[src/rtl/fault_trigger_sequencer.sv]
// ============================================================================
// fault_trigger_sequencer: counts trigger pulses and issues them as spaced, gate_ready-qualified fault pulses.
// Optional feature macro: FAULT_TRIG_STATS_EN (issued-pulse counter). Revision: 1.0
// ============================================================================
`default_nettype none

module fault_trigger_sequencer #(
  parameter int SRC_COUNT = 4,
  parameter int CNT_W     = 4,
  parameter int GAP       = 2
) (
  input  logic                 clk,
  input  logic                 reset,
  input  logic                 logic_reset,
  input  logic [SRC_COUNT-1:0] trig_in,
  input  logic                 gate_ready,
  output logic                 fault_out,
  output logic [CNT_W-1:0]     pending,
  output logic                 busy,
  output logic                 overflow,
  output logic [15:0]          issued_cnt
);

  localparam int ADD_W = (SRC_COUNT > 1) ? $clog2(SRC_COUNT + 1) : 1;
  localparam int SUM_W = CNT_W + $clog2(SRC_COUNT) + 1;
  localparam int GAP_W = (GAP > 1) ? $clog2(GAP) : 1;

  localparam logic [CNT_W-1:0] PEND_MAX   = '1;
  localparam logic [GAP_W-1:0] GAP_RELOAD = GAP_W'(GAP - 1);

  localparam logic [1:0] ST_IDLE  = 2'd0;
  localparam logic [1:0] ST_ISSUE = 2'd1;
  localparam logic [1:0] ST_WAIT  = 2'd2;

  logic [1:0]       state_q,   state_d;
  logic [CNT_W-1:0] pending_q, pending_d;
  logic [GAP_W-1:0] gap_q,     gap_d;
  logic             fault_q,   fault_d;
  logic             ovf_q,     ovf_d;

  logic [ADD_W-1:0] add_w;
  logic [SUM_W-1:0] sum_w;
  logic             sat_w;
  logic             issue_w;
  logic [CNT_W-1:0] pend_next_w;

  always_comb begin
    add_w = '0;
    for (int i = 0; i < SRC_COUNT; i++) begin
      add_w = add_w + ADD_W'(trig_in[i]);
    end
  end

  // The issue decision and the decrement share an edge, so pending never counts a pulse already on fault_out.
  assign issue_w = (state_q == ST_ISSUE) && (gap_q == '0) && gate_ready &&
                   (pending_q != '0) && !logic_reset;

  assign sum_w       = SUM_W'(pending_q) + SUM_W'(add_w) - SUM_W'(issue_w);
  assign sat_w       = (sum_w > SUM_W'(PEND_MAX)) && !logic_reset;
  assign pend_next_w = sat_w ? PEND_MAX : sum_w[CNT_W-1:0];

  always_comb begin
    state_d   = state_q;
    pending_d = pend_next_w;
    fault_d   = 1'b0;
    ovf_d     = ovf_q | sat_w;
    gap_d     = (gap_q != '0) ? (gap_q - GAP_W'(1)) : gap_q;

    case (state_q)
      ST_IDLE: begin
        if (add_w != '0) begin
          state_d = ST_ISSUE;
        end
      end
      ST_ISSUE: begin
        if (issue_w) begin
          fault_d = 1'b1;
          gap_d   = GAP_RELOAD;
          if (pend_next_w == '0) begin
            state_d = ST_IDLE;
          end
        end else if (gap_q == '0 && !gate_ready) begin
          state_d = ST_WAIT;
        end else if (pending_q == '0 && add_w == '0) begin
          state_d = ST_IDLE;
        end
      end
      ST_WAIT: begin
        if (gate_ready) begin
          state_d = ST_ISSUE;
        end
      end
      default: state_d = ST_IDLE;
    endcase

    // Frame abort drops everything in flight, including this cycle's arrivals.
    if (logic_reset) begin
      state_d   = ST_IDLE;
      pending_d = '0;
      gap_d     = '0;
      fault_d   = 1'b0;
      ovf_d     = ovf_q;
    end
  end

  always_ff @(posedge clk or negedge reset) begin
    if (!reset) begin
      state_q   <= ST_IDLE;
      pending_q <= '0;
      gap_q     <= '0;
      fault_q   <= 1'b0;
      ovf_q     <= 1'b0;
    end else begin
      state_q   <= state_d;
      pending_q <= pending_d;
      gap_q     <= gap_d;
      fault_q   <= fault_d;
      ovf_q     <= ovf_d;
    end
  end

`ifdef FAULT_TRIG_STATS_EN
  logic [15:0] issued_q, issued_d;

  assign issued_d = issue_w ? (issued_q + 16'd1) : issued_q;

  always_ff @(posedge clk or negedge reset) begin
    if (!reset) begin
      issued_q <= 16'h0000;
    end else begin
      issued_q <= issued_d;
    end
  end

  assign issued_cnt = issued_q;
`else
  assign issued_cnt = 16'h0000;
`endif

  assign fault_out = fault_q;
  assign pending   = pending_q;
  assign busy      = (state_q != ST_IDLE);
  assign overflow  = ovf_q;

endmodule

`default_nettype wire
[config.mk]
export PLATFORM = asap7
export DESIGN_NAME = fault_trigger_sequencer
export DESIGN_NICKNAME = d
export VERILOG_FILES = /design/src/rtl/fault_trigger_sequencer.sv
export SDC_FILE = /design/constraint.sdc
export NUM_CORES = 1
export LEC_CHECK = 0
export ABC_AREA = 1
export BUFFER_PORTS_ARGS = -buffer_cell BUFx3_ASAP7_75t_R
export CAP_MARGIN = 25
export CELL_PAD_IN_SITES_DETAIL_PLACEMENT = 0
export CELL_PAD_IN_SITES_GLOBAL_PLACEMENT = 1
export CORE_MARGIN = 1.5
export CORE_UTILIZATION = 40
export CORNER = TC
export CTS_BUF_LIST = BUFx8_ASAP7_75t_R BUFx16f_ASAP7_75t_R
export DETAILED_ROUTE_END_ITERATION = 10
export GPL_TIMING_DRIVEN = 0
export HOLD_SLACK_MARGIN = 6.0
export PLACE_DENSITY = 0.85
export SLEW_MARGIN = 0
export SYNTH_ARGS = -nofsm -noshare
export SYNTH_HDL_FRONTEND = slang
export SYNTH_SLANG_ARGS = --single-unit
[constraint.sdc]
# times in ps, capacitances in fF
create_clock -name clk -period 750 [get_ports clk]
set_input_delay 150 -clock clk [delete_from_list [all_inputs] [get_ports clk]]
set_output_delay 150 -clock clk [all_outputs]
set_load 1 [all_outputs]
==> qor.yml, run 1 <==
synthesis:
  ys_types: 26
  synth.cell_area_um2: 14.1
  synth_top_area_cell: "DFFASRHQNx1"
  synth_common_cells: "INVx1, BUFx2, NOR2x1, OAI21x1"
  synth_most_common_cell: "INVx1"
  yosys.area.top_type_share: 0.214
  ys_seq_area_frac: 0.214
  syn_inst: 120
  async_flop_share: 1.00
  ys_top_cells_by_area: "DFFASRHQNx1, OAI21x1, BUFx2"
  ys_seq_elements: 8
  synth_ff_type: "DFFASRHQNx1"
  syn_avg_cell_area_um2: 0.118
  ys_warn_count: 1
detailed_routing:
  drt-total-wl_um: 242
  vias: 947
  postRouteAntennaNets: 0
  wire_per_inst_um: 1.21
  m3_length_um: 121
  via_per_inst: 4.74
  dr.pass1.iters: 2
  drt_iter0_markers: 15
  post-route-drc-count: 0
  wl_m4_um: 15
  wl_m2_um: 86
clock_tree:
  htreeDepth: 1
  cts_tree: "done"
  clock_tree.root_cell: "BUFx8"
  clk_path_buf_depth: 2
  cts_made_buffers: 3
  worstSkewPairLatency_ps: 42
  hold_buffers: 0
  clk_pin_slew_worst_paths_ps: 10
  cts_resized: 0
  cts.sinks: 8
  cts_setup_buffers: 0
die:
  die-area_um2: 80.0
  core_region_area_um2: 33.4
  die_y_um: 8.95
  ioPinCount: 31
  row_count: 21
  die_w_um: 8.95
  start_util: 0.424
global_routing:
  gr-usage-m3: 0.0819
  grt_overflow: 0
  grt_max_degree: 9
  grt_pass1_vias: 943
  m2_usage: 0.0756
  grt-busiest-layer: "M3"
  grt_pass1_wl_um: 410
  grtUsageTotal: 0.0399
  use_m4: 0.0130
worst_setup_path:
  setup.worst_path.class: "input pin to flop"
  critPathArrivalTime_ps: 607
  crit_required_ps: 774
  crit_fanout: 5
  crit_path_end_kind: "flop"
  reg2reg_slack_ps: 315
  start_kind: "input pin"
finish:
  fillers: 191
  syn2layout_area_growth_pct: 27.2
  layout.nets: 171
  antennaDiodeCount: 0
  drive_gt1_frac: 0.335
place:
  numPortBuffers: 13
  dp_slack_ps: 119
  place_hpwl_um: 223
  gp_congestion: 0.465
run:
  cap_violations: 0
timing:
  max_freq_mhz: 1710
  finClkSkew_ps: 0.897
  final-hold-violation-count: 0
  relSlewSlack: 0.685
  rsz0062_at_grt: "false"
  setup-violations-final: 0
  finalCriticalPeriod_ps: 583
  min_period_over_period: 0.777
  timing.setup.tns_ps: 0
  setup_ws_ps: 167
  tightest_slew_ps: 101
  report.final.slew_viol_count: 0
run_status:
  status: "finished clean"
pwr:
  ir_drop_v: 0.00326
  leakage_uw: 0.0126
  p_total_uw: 133
  power_density_nw_per_um2: 7370
min_path:
  hold_path.class: "flop to flop"
[per-stage QoR]
step / utilization / cells / cell area, um^2 / hold slack [ps]
after floorplan: - / 142 / 15.1 / 69.3
after global placement: 0.523 / 197 / 17.5 / 68.5
after detailed placement: 0.523 / 197 / 17.5 / 68.7
after CTS: 0.539 / 200 / 18.0 / 68.9
after global routing: 0.539 / 200 / 18.0 / 71.5
final: 0.539 / 200 / 18.0 / 68.2
[report_power, final]
group | switching [uW] | total, uW | leakage (uW) | internal [uW]
Sequential | 5.97 | 23.9 | 0.00131 | 17.9
Combinational | 53.8 | 90.5 | 0.0105 | 36.7
Clock | 4.69 | 18.2 | 0.000716 | 13.5
Total | 64.4 | 133 | 0.0126 | 68.1
[cell families (layout without fill, tap and decap cells)]
logic type	Yosys count	count (layout)	synth area share
compound gates	26	26	0.209
simple gates	35	35	0.280
xor+xnor	7	7	0.0794
fa+ha+maj	3	3	0.0433
flops	8	8	0.214
buf+inv	39	55	0.167
other cells	2	24	0.00619
[cell type report]
class / instances / area, um^2 / area share
buffer: 17 / 1.31 / 0.0729
tie: 24 / 1.05 / 0.0583
clock buffer: 3 / 0.525 / 0.0292
timing repair buffer: 13 / 1.14 / 0.0632
sequential: 8 / 3.03 / 0.169
multi-input combinational: 71 / 8.66 / 0.481
tap: 42 / 1.22 / 0.0681
inverter: 22 / 1.05 / 0.0583
[state kept, by name (all words and copies together), names as in the netlist]
name / cells
state_q: 2
fault_out: 1
overflow: 1
pending: 4
[metal layers]
layer	up-vias	part of all wire
M7	-	0
M6	0	0
M5	0	0.079
M4	23	0.062
M3	47	0.50
M2	472	0.36
M1	405	-
[placed cells by master, fill, tap and decap left out]
cell type	count
NAND2x2	4
NAND3x1	4
INVx3	2
NOR2x2	1
TIELOx1	16
AND3x4	1
OR3x1	1
XOR2x2	6
AO32x1	3
TIEHIx1	8
AOI21x1	9
BUFx3	13
XNOR2x2	1
INVx2	2
NAND2x1	9
AO21x1	2
DFFASRHQNx1	8
AND3x1	2
NOR3x2	1
NOR2x1	11
FAx1	3
AND2x2	1
BUFx6f	1
OAI21x1	11
INVx1	18
BUFx8	3
OA21x2	1
BUFx2	16
[worst paths after layout]
check                                            start                     end  depth (start not counted)
worst max register to register  state_q[0]$_DFFE_PN0P_  state_q[0]$_DFFE_PN0P_                         13
worst min-delay path              overflow$_DFFE_PN0N_    overflow$_DFFE_PN0N_                          2
worst min register to register    overflow$_DFFE_PN0N_    overflow$_DFFE_PN0N_                          2
min in group asynchronous                        reset  state_q[1]$_DFFE_PN0P_                          1
worst max-delay path                        trig_in[1]  state_q[0]$_DFFE_PN0P_                         14
max in group asynchronous                        reset    pending[0]$_DFF_PN0_                          1
[worst max-delay path, stage by stage]
cell     delay [ps]
BUFx3            16
FAx1             94
INVx1            31
NAND2x2          18
XOR2x2           39
XOR2x2           30
FAx1             44
FAx1             85
INVx1            20
AOI21x1          23
NAND3x1          13
AOI21x1          19
NAND2x2          13
NAND2x2          10
No activity file was read; power rests on OpenSTA's default activity.
==> inputs of run 2 (changes only) <==
--- a/config.mk
+++ b/config.mk
@@ -11,13 +11,13 @@
 export CELL_PAD_IN_SITES_DETAIL_PLACEMENT = 0
 export CELL_PAD_IN_SITES_GLOBAL_PLACEMENT = 1
 export CORE_MARGIN = 1.5
-export CORE_UTILIZATION = 40
+export CORE_UTILIZATION = 36
 export CORNER = TC
 export CTS_BUF_LIST = BUFx8_ASAP7_75t_R BUFx16f_ASAP7_75t_R
 export DETAILED_ROUTE_END_ITERATION = 10
 export GPL_TIMING_DRIVEN = 0
 export HOLD_SLACK_MARGIN = 6.0
-export PLACE_DENSITY = 0.85
+export PLACE_DENSITY = 0.81
 export SLEW_MARGIN = 0
 export SYNTH_ARGS = -nofsm -noshare
 export SYNTH_HDL_FRONTEND = slang
==> constraint.sdc (replaced) <==
# times in ps, capacitances in fF
create_clock -name clk -period 485 [get_ports clk]
set_input_delay 97 -clock clk [delete_from_list [all_inputs] [get_ports clk]]
set_output_delay 97 -clock clk [all_outputs]
set_load 1 [all_outputs]
==> run 2 against run 1 <==
  * Critical path depth grew 1
  * Clock skew grew 0.17 ps
  * Total power grew 69%
  * Combinational power grew 76%
  * Sequential power grew 54%
  * Largest power group unchanged
  * Count of clock-buffer cells in the layout is the same
  * Clock power grew 53%
  * Largest cell class unchanged
  * Flip-flop and latch count is the same
==> qor.yml, run 2 (synthesis gave the netlist of run 1 again) <==
run_status:
  status: "finished clean"
run:
  cap_violations: 0
pwr:
  leakage_uw: 0.0139
  p_int_uw: 119
  power_density_nw_per_um2: 11800
  switching_share: 0.466
  combPwrFrac: 0.710
  ir_drop_v: 0.00286
  p_clk_frac: 0.125
  switching_power_uw: 104
  seqPwrFrac: 0.165
worst_setup_path:
  r2r_cells: 13
  crit_fanout: 4
  critPathArrivalTime_ps: 491
  max_stage_delay_ps: 74
  worstSetupPathDepth: 15
  critPathTopFamily: "adder cells"
  cp_slowest_cell: "FAx1"
  cp_cell_sequence: "BUFx12f -> FAx1 -> BUFx3 -> INVx2 -> NAND2x2 -> XOR2x2 -> XOR2x2 -> FAx1 -> FAx1 -> INVx1 -> AOI21x1 -> NAND3x1 -> AOI21x1 -> NAND2x2 -> NAND2x2"
  setup.worst_path.class: "input pin to flop"
  crit_buf_inv: 4
  start_kind: "input pin"
  crit_path_end_kind: "flop"
  crit_required_ps: 509
finish:
  drive_gt1_frac: 0.376
  syn2layout_area_growth_pct: 34.0
  antennaDiodeCount: 0
  regArea_um2: 3.03
  final_common_cell: "BUFx3"
  postLayoutCoreUtil: 0.514
  largest_register_ff_count: 4
  layout_common_cells: "BUFx3, INVx1, BUFx2, TIELOx1"
  multi_input_area_um2: 8.66
  layout.nets: 178
  fillers: 203
detailed_routing:
  drt_iter0_markers: 18
  post-route-drc-count: 0
  via_per_inst: 4.91
  vias: 1027
  wire_per_inst_um: 1.31
  postRouteAntennaNets: 0
  dr.pass1.iters: 2
  drt-total-wl_um: 274
timing:
  max_freq_mhz: 2140
  setup_ws_ps: 17.9
  finClkSkew_ps: 1.06
  tightest_slew_ps: 86.9
  report.final.slew_viol_count: 0
  min_period_over_period: 0.963
  final-hold-violation-count: 0
  timing.setup.tns_ps: 0
  relSlewSlack: 0.729
  setup-violations-final: 0
  finalCriticalPeriod_ps: 467
die:
  ioPinCount: 31
  die_y_um: 9.27
  core_region_area_um2: 36.9
  die-area_um2: 85.9
  start_util: 0.383
  row_count: 22
  die_w_um: 9.27
clock_tree:
  clock_tree.root_cell: "BUFx8"
  clk_path_buf_depth: 2
  worstSkewPairLatency_ps: 42
  cts_tree: "done"
  clk_pin_slew_worst_paths_ps: 10
  hold_buffers: 0
  cts.sinks: 8
  htreeDepth: 1
  cts_made_buffers: 3
global_routing:
  grt_pass1_vias: 1027
  grtUsageTotal: 0.0420
  grt_overflow: 0
  grt_max_degree: 9
  grt_pass1_wl_um: 470
place:
  place_hpwl_um: 233
  gp_congestion: 0.468
  dp_slack_ps: -97.3
  numPortBuffers: 13
min_path:
  hold_path.class: "input pin to async pin"
[run 2: stage by stage]
| step | area (um^2) | hold WS (ps) | total power (uW) | std cells |
|---|---|---|---|---|
| 6_report | 19.0 | 48.3 | 224 | 209 |
| 5_1_grt | 19.0 | 48.8 | 234 | 209 |
| 4_1_cts | 18.5 | 48.9 | 217 | 207 |
| 3_5_place_dp | 17.5 | 68.7 | 179 | 199 |
| 3_3_place_gp | 17.5 | 68.8 | 177 | 199 |
| 2_1_floorplan | 15.1 | 69.3 | 157 | 142 |
[run 2: area by class of cell]
class                      instances  area share
timing repair buffer              20       0.106
inverter                          22      0.0569
buffer                            17      0.0692
sequential                         8       0.160
clock buffer                       3      0.0277
multi-input combinational         71       0.457
tie                               24      0.0554
tap                               44      0.0677
[run 2: layer usage]
layer  up-vias  GRT usage  routed length (um)
M7           -          0                   0
M6           0          0                   0
M5           0     0.0301                  23
M4          23    0.00844                  16
M3          46     0.0850                 138
M2         539     0.0817                  97
M1         419          -                   -
[run 2: final timing paths]
| path | to | slack (ps) | start |
|---|---|---|---|
| min | fault_out$_DFF_PN0_ | 48 | reset |
| max reg2reg | state_q[0]$_DFFE_PN0P_ | 75 | state_q[0]$_DFFE_PN0P_ |
| min in group clk | overflow$_DFFE_PN0N_ | 68 | overflow$_DFFE_PN0N_ |
| max | state_q[0]$_DFFE_PN0P_ | 18 | trig_in[3] |
| max in group asynchronous | pending[3]$_DFF_PN0_ | 424 | reset |
| min reg2reg | overflow$_DFFE_PN0N_ | 68 | overflow$_DFFE_PN0N_ |
[run 2: repair_timing]
item / 4_1_cts / 5_1_grt
pin swaps: 3 / 12
setup buffers: 5 / 2
hold endpoints to repair: 0 / 0
endpoints found under the setup margin: 2 / 1
gates resized for setup: 0 / 8
[run 2: power by group through the flow]
stage | Sequential (uW) | Combinational (uW) | Clock, uW
3_3_place_gp | 37.1 | 140 | 0
3_5_place_dp | 37.3 | 142 | 0
6_report | 36.9 | 159 | 27.9
4_1_cts | 37.0 | 152 | 28.2
5_1_grt | 37.6 | 168 | 28.8
2_1_floorplan | 36.0 | 121 | 0
==> inputs of run 3 (changes only) <==
--- a/config.mk
+++ b/config.mk
@@ -11,13 +11,13 @@
 export CELL_PAD_IN_SITES_DETAIL_PLACEMENT = 0
 export CELL_PAD_IN_SITES_GLOBAL_PLACEMENT = 1
 export CORE_MARGIN = 1.5
-export CORE_UTILIZATION = 36
+export CORE_UTILIZATION = 40
 export CORNER = TC
 export CTS_BUF_LIST = BUFx8_ASAP7_75t_R BUFx16f_ASAP7_75t_R
 export DETAILED_ROUTE_END_ITERATION = 10
 export GPL_TIMING_DRIVEN = 0
 export HOLD_SLACK_MARGIN = 6.0
-export PLACE_DENSITY = 0.81
+export PLACE_DENSITY = 0.85
 export SLEW_MARGIN = 0
 export SYNTH_ARGS = -nofsm -noshare
 export SYNTH_HDL_FRONTEND = slang
==> constraint.sdc (replaced) <==
# times in ps, capacitances in fF
create_clock -name clk -period 510 [get_ports clk]
set_input_delay 102 -clock clk [delete_from_list [all_inputs] [get_ports clk]]
set_output_delay 102 -clock clk [all_outputs]
set_load 1 [all_outputs]
==> run 3 against run 2 <==
  * Clock power down 5%
  * Combinational power fell by 13%
  * Highest routed layer unchanged
  * Global-route usage about the same
  * Flip-flop and latch count is the same
  * Count of clock-buffer cells in the layout unchanged
  * Critical endpoint unchanged
  * First-iteration DRC count up 33%
  * Die area fell by 6.8%
  * Clock skew is 0.13 ps lower
==> qor.yml, run 3 (synthesis gave the netlist of run 1 again) <==
timing:
  rsz0062_at_grt: "false"
  setup-violations-final: 0
  tightest_slew_ps: 92.2
  max_freq_mhz: 2060
  min_period_over_period: 0.952
  finClkSkew_ps: 0.932
  timing.setup.tns_ps: 0
  report.final.slew_viol_count: 0
  setup_ws_ps: 24.5
  final-hold-violation-count: 0
  relSlewSlack: 0.712
  finalCriticalPeriod_ps: 485
pwr:
  switching_power_uw: 96.5
  leakage_uw: 0.0130
  seqPwrFrac: 0.174
  combPwrFrac: 0.694
  p_int_uw: 104
  ir_drop_v: 0.00560
  switching_share: 0.480
  p_clk_frac: 0.132
  power_density_nw_per_um2: 11000
die:
  die_w_um: 8.95
  core_region_area_um2: 33.4
  start_util: 0.424
  ioPinCount: 31
  row_count: 21
  die-area_um2: 80.0
  die_y_um: 8.95
detailed_routing:
  wire_per_inst_um: 1.27
  vias: 1005
  drt_iter0_markers: 24
  top_layer: "M5"
  m3_length_um: 136
  post-route-drc-count: 0
  wl_m4_um: 16
  wl_m2_um: 84
  via_per_inst: 4.93
  drt-total-wl_um: 259
  postRouteAntennaNets: 0
  dr.pass1.iters: 2
clock_tree:
  cts.sinks: 8
  clk_pin_slew_worst_paths_ps: 10
  cts_resized: 0
  cts_made_buffers: 3
  htreeDepth: 1
  clk_path_buf_depth: 2
  hold_buffers: 0
  cts_tree: "done"
  worstSkewPairLatency_ps: 41
  clock_tree.root_cell: "BUFx8"
place:
  place_hpwl_um: 238
  placed_cell_area_um2: 17.5
  numPortBuffers: 13
  dp_slack_ps: -75.4
  gp_congestion: 0.467
min_path:
  hold_path.class: "input pin to async pin"
finish:
  fillers: 200
  layout_common_cells: "INVx1, BUFx3, BUFx2, TIELOx1"
  largest_register_ff_count: 4
  layout.nets: 175
  drive_gt1_frac: 0.352
  final_common_cell: "INVx1"
  postLayoutCoreUtil: 0.550
  fin_area_um2: 18.3
  syn2layout_area_growth_pct: 29.7
  antennaDiodeCount: 0
global_routing:
  grt_pass1_wl_um: 441
  grt_pass1_vias: 999
  grtUsageTotal: 0.0421
  grt_max_degree: 9
  grt_overflow: 0
worst_setup_path:
  critPathLaunch: "trig_in[0]"
  r2r-start: "state_q[0]$_DFFE_PN0P_"
  r2r_end: "state_q[0]$_DFFE_PN0P_"
  critPathArrivalTime_ps: 509
  cp_slowest_cell: "FAx1"
  crit_fanout: 3
  r2r_cells: 13
  max_stage_delay_ps: 76
  crit_required_ps: 533
  cp-endpoint: "state_q[0]$_DFFE_PN0P_"
  crit_path_end_kind: "flop"
  start_kind: "input pin"
  setup.worst_path.class: "input pin to flop"
  cp_cell_sequence: "BUFx3 -> FAx1 -> BUFx3 -> XNOR2x2 -> INVx1 -> AOI21x1 -> OAI21x1 -> FAx1 -> FAx1 -> INVx1 -> AOI21x1 -> NAND3x1 -> AOI21x1 -> NAND2x2 -> NAND2x2"
  reg2reg_slack_ps: 93
run:
  cap_violations: 0
run_status:
  status: "finished clean"
[run 3: cell types whose count changed in the layout (fill, tap and decap cells not counted)]
cell	delta
BUFx6f	-1
INVx1	+2
BUFx12f	-1
INVx2	-2
BUFx4f	-1
[run 3: through the flow]
step / cells / total power, uW / hold WS (ps)
after floorplan: 142 / 149 / 69.3
after CTS: 203 / 200 / 53.9
after global placement: 197 / 168 / 68.5
after global routing: 204 / 210 / 54.6
after detailed placement: 197 / 170 / 68.2
final: 204 / 201 / 53.7
[run 3: cell type report]
| type | count | area [um^2] | area share |
|---|---|---|---|
| plain buffers | 17 | 1.31 | 0.0715 |
| clock buffers | 3 | 0.525 | 0.0286 |
| inverters | 22 | 1.05 | 0.0572 |
| multi-input cells | 71 | 8.66 | 0.472 |
| flip-flops and latches | 8 | 3.03 | 0.165 |
| well taps | 42 | 1.22 | 0.0668 |
| tie cells | 24 | 1.05 | 0.0572 |
| repair buffers | 17 | 1.49 | 0.0811 |
[run 3: power groups by stage]
| stage | sequential, uW | clock [uW] | combinational (uW) |
|---|---|---|---|
| floorplan | 34.2 | 0 | 115 |
| CTS | 35.0 | 26.7 | 138 |
| global route | 35.6 | 27.3 | 147 |
| detailed placement | 35.3 | 0 | 135 |
| finish | 34.9 | 26.6 | 139 |
| global placement | 35.3 | 0 | 133 |
[run 3: layer usage]
metal  vias to the layer above  global-route usage
M3                          51              0.0930
M4                          23             0.00884
M1                         413                   -
M6                           0                   0
M5                           0              0.0235
M2                         518              0.0788
M7                           -                   0
[run 3: what timing repair did]
item	4_1_cts	5_1_grt
cloned	0	0
pin swaps	2	2
setup endpoints to repair	1	1
setup buffers	3	1
[run 3: worst min path at each step]
stage / endpoint / slack, ps / cells past startpoint
finish: state_q[1]$_DFFE_PN0P_ / 54 / 1
global route: fault_out$_DFF_PN0_ / 55 / 1
CTS: fault_out$_DFF_PN0_ / 54 / 1
detailed placement: overflow$_DFFE_PN0N_ / 68 / 2
global placement: overflow$_DFFE_PN0N_ / 69 / 2
floorplan: overflow$_DFFE_PN0N_ / 69 / 2
[run 3: worst max-delay path, delay by kind of cell]
kind / cells / cell delay (ps)
AOI/OAI and AO/OA: 4 / 81
xor gates and xnor gates: 1 / 36
adders and majority gates: 3 / 171
buffers and inverters: 4 / 80
and+or+nand+nor: 3 / 36
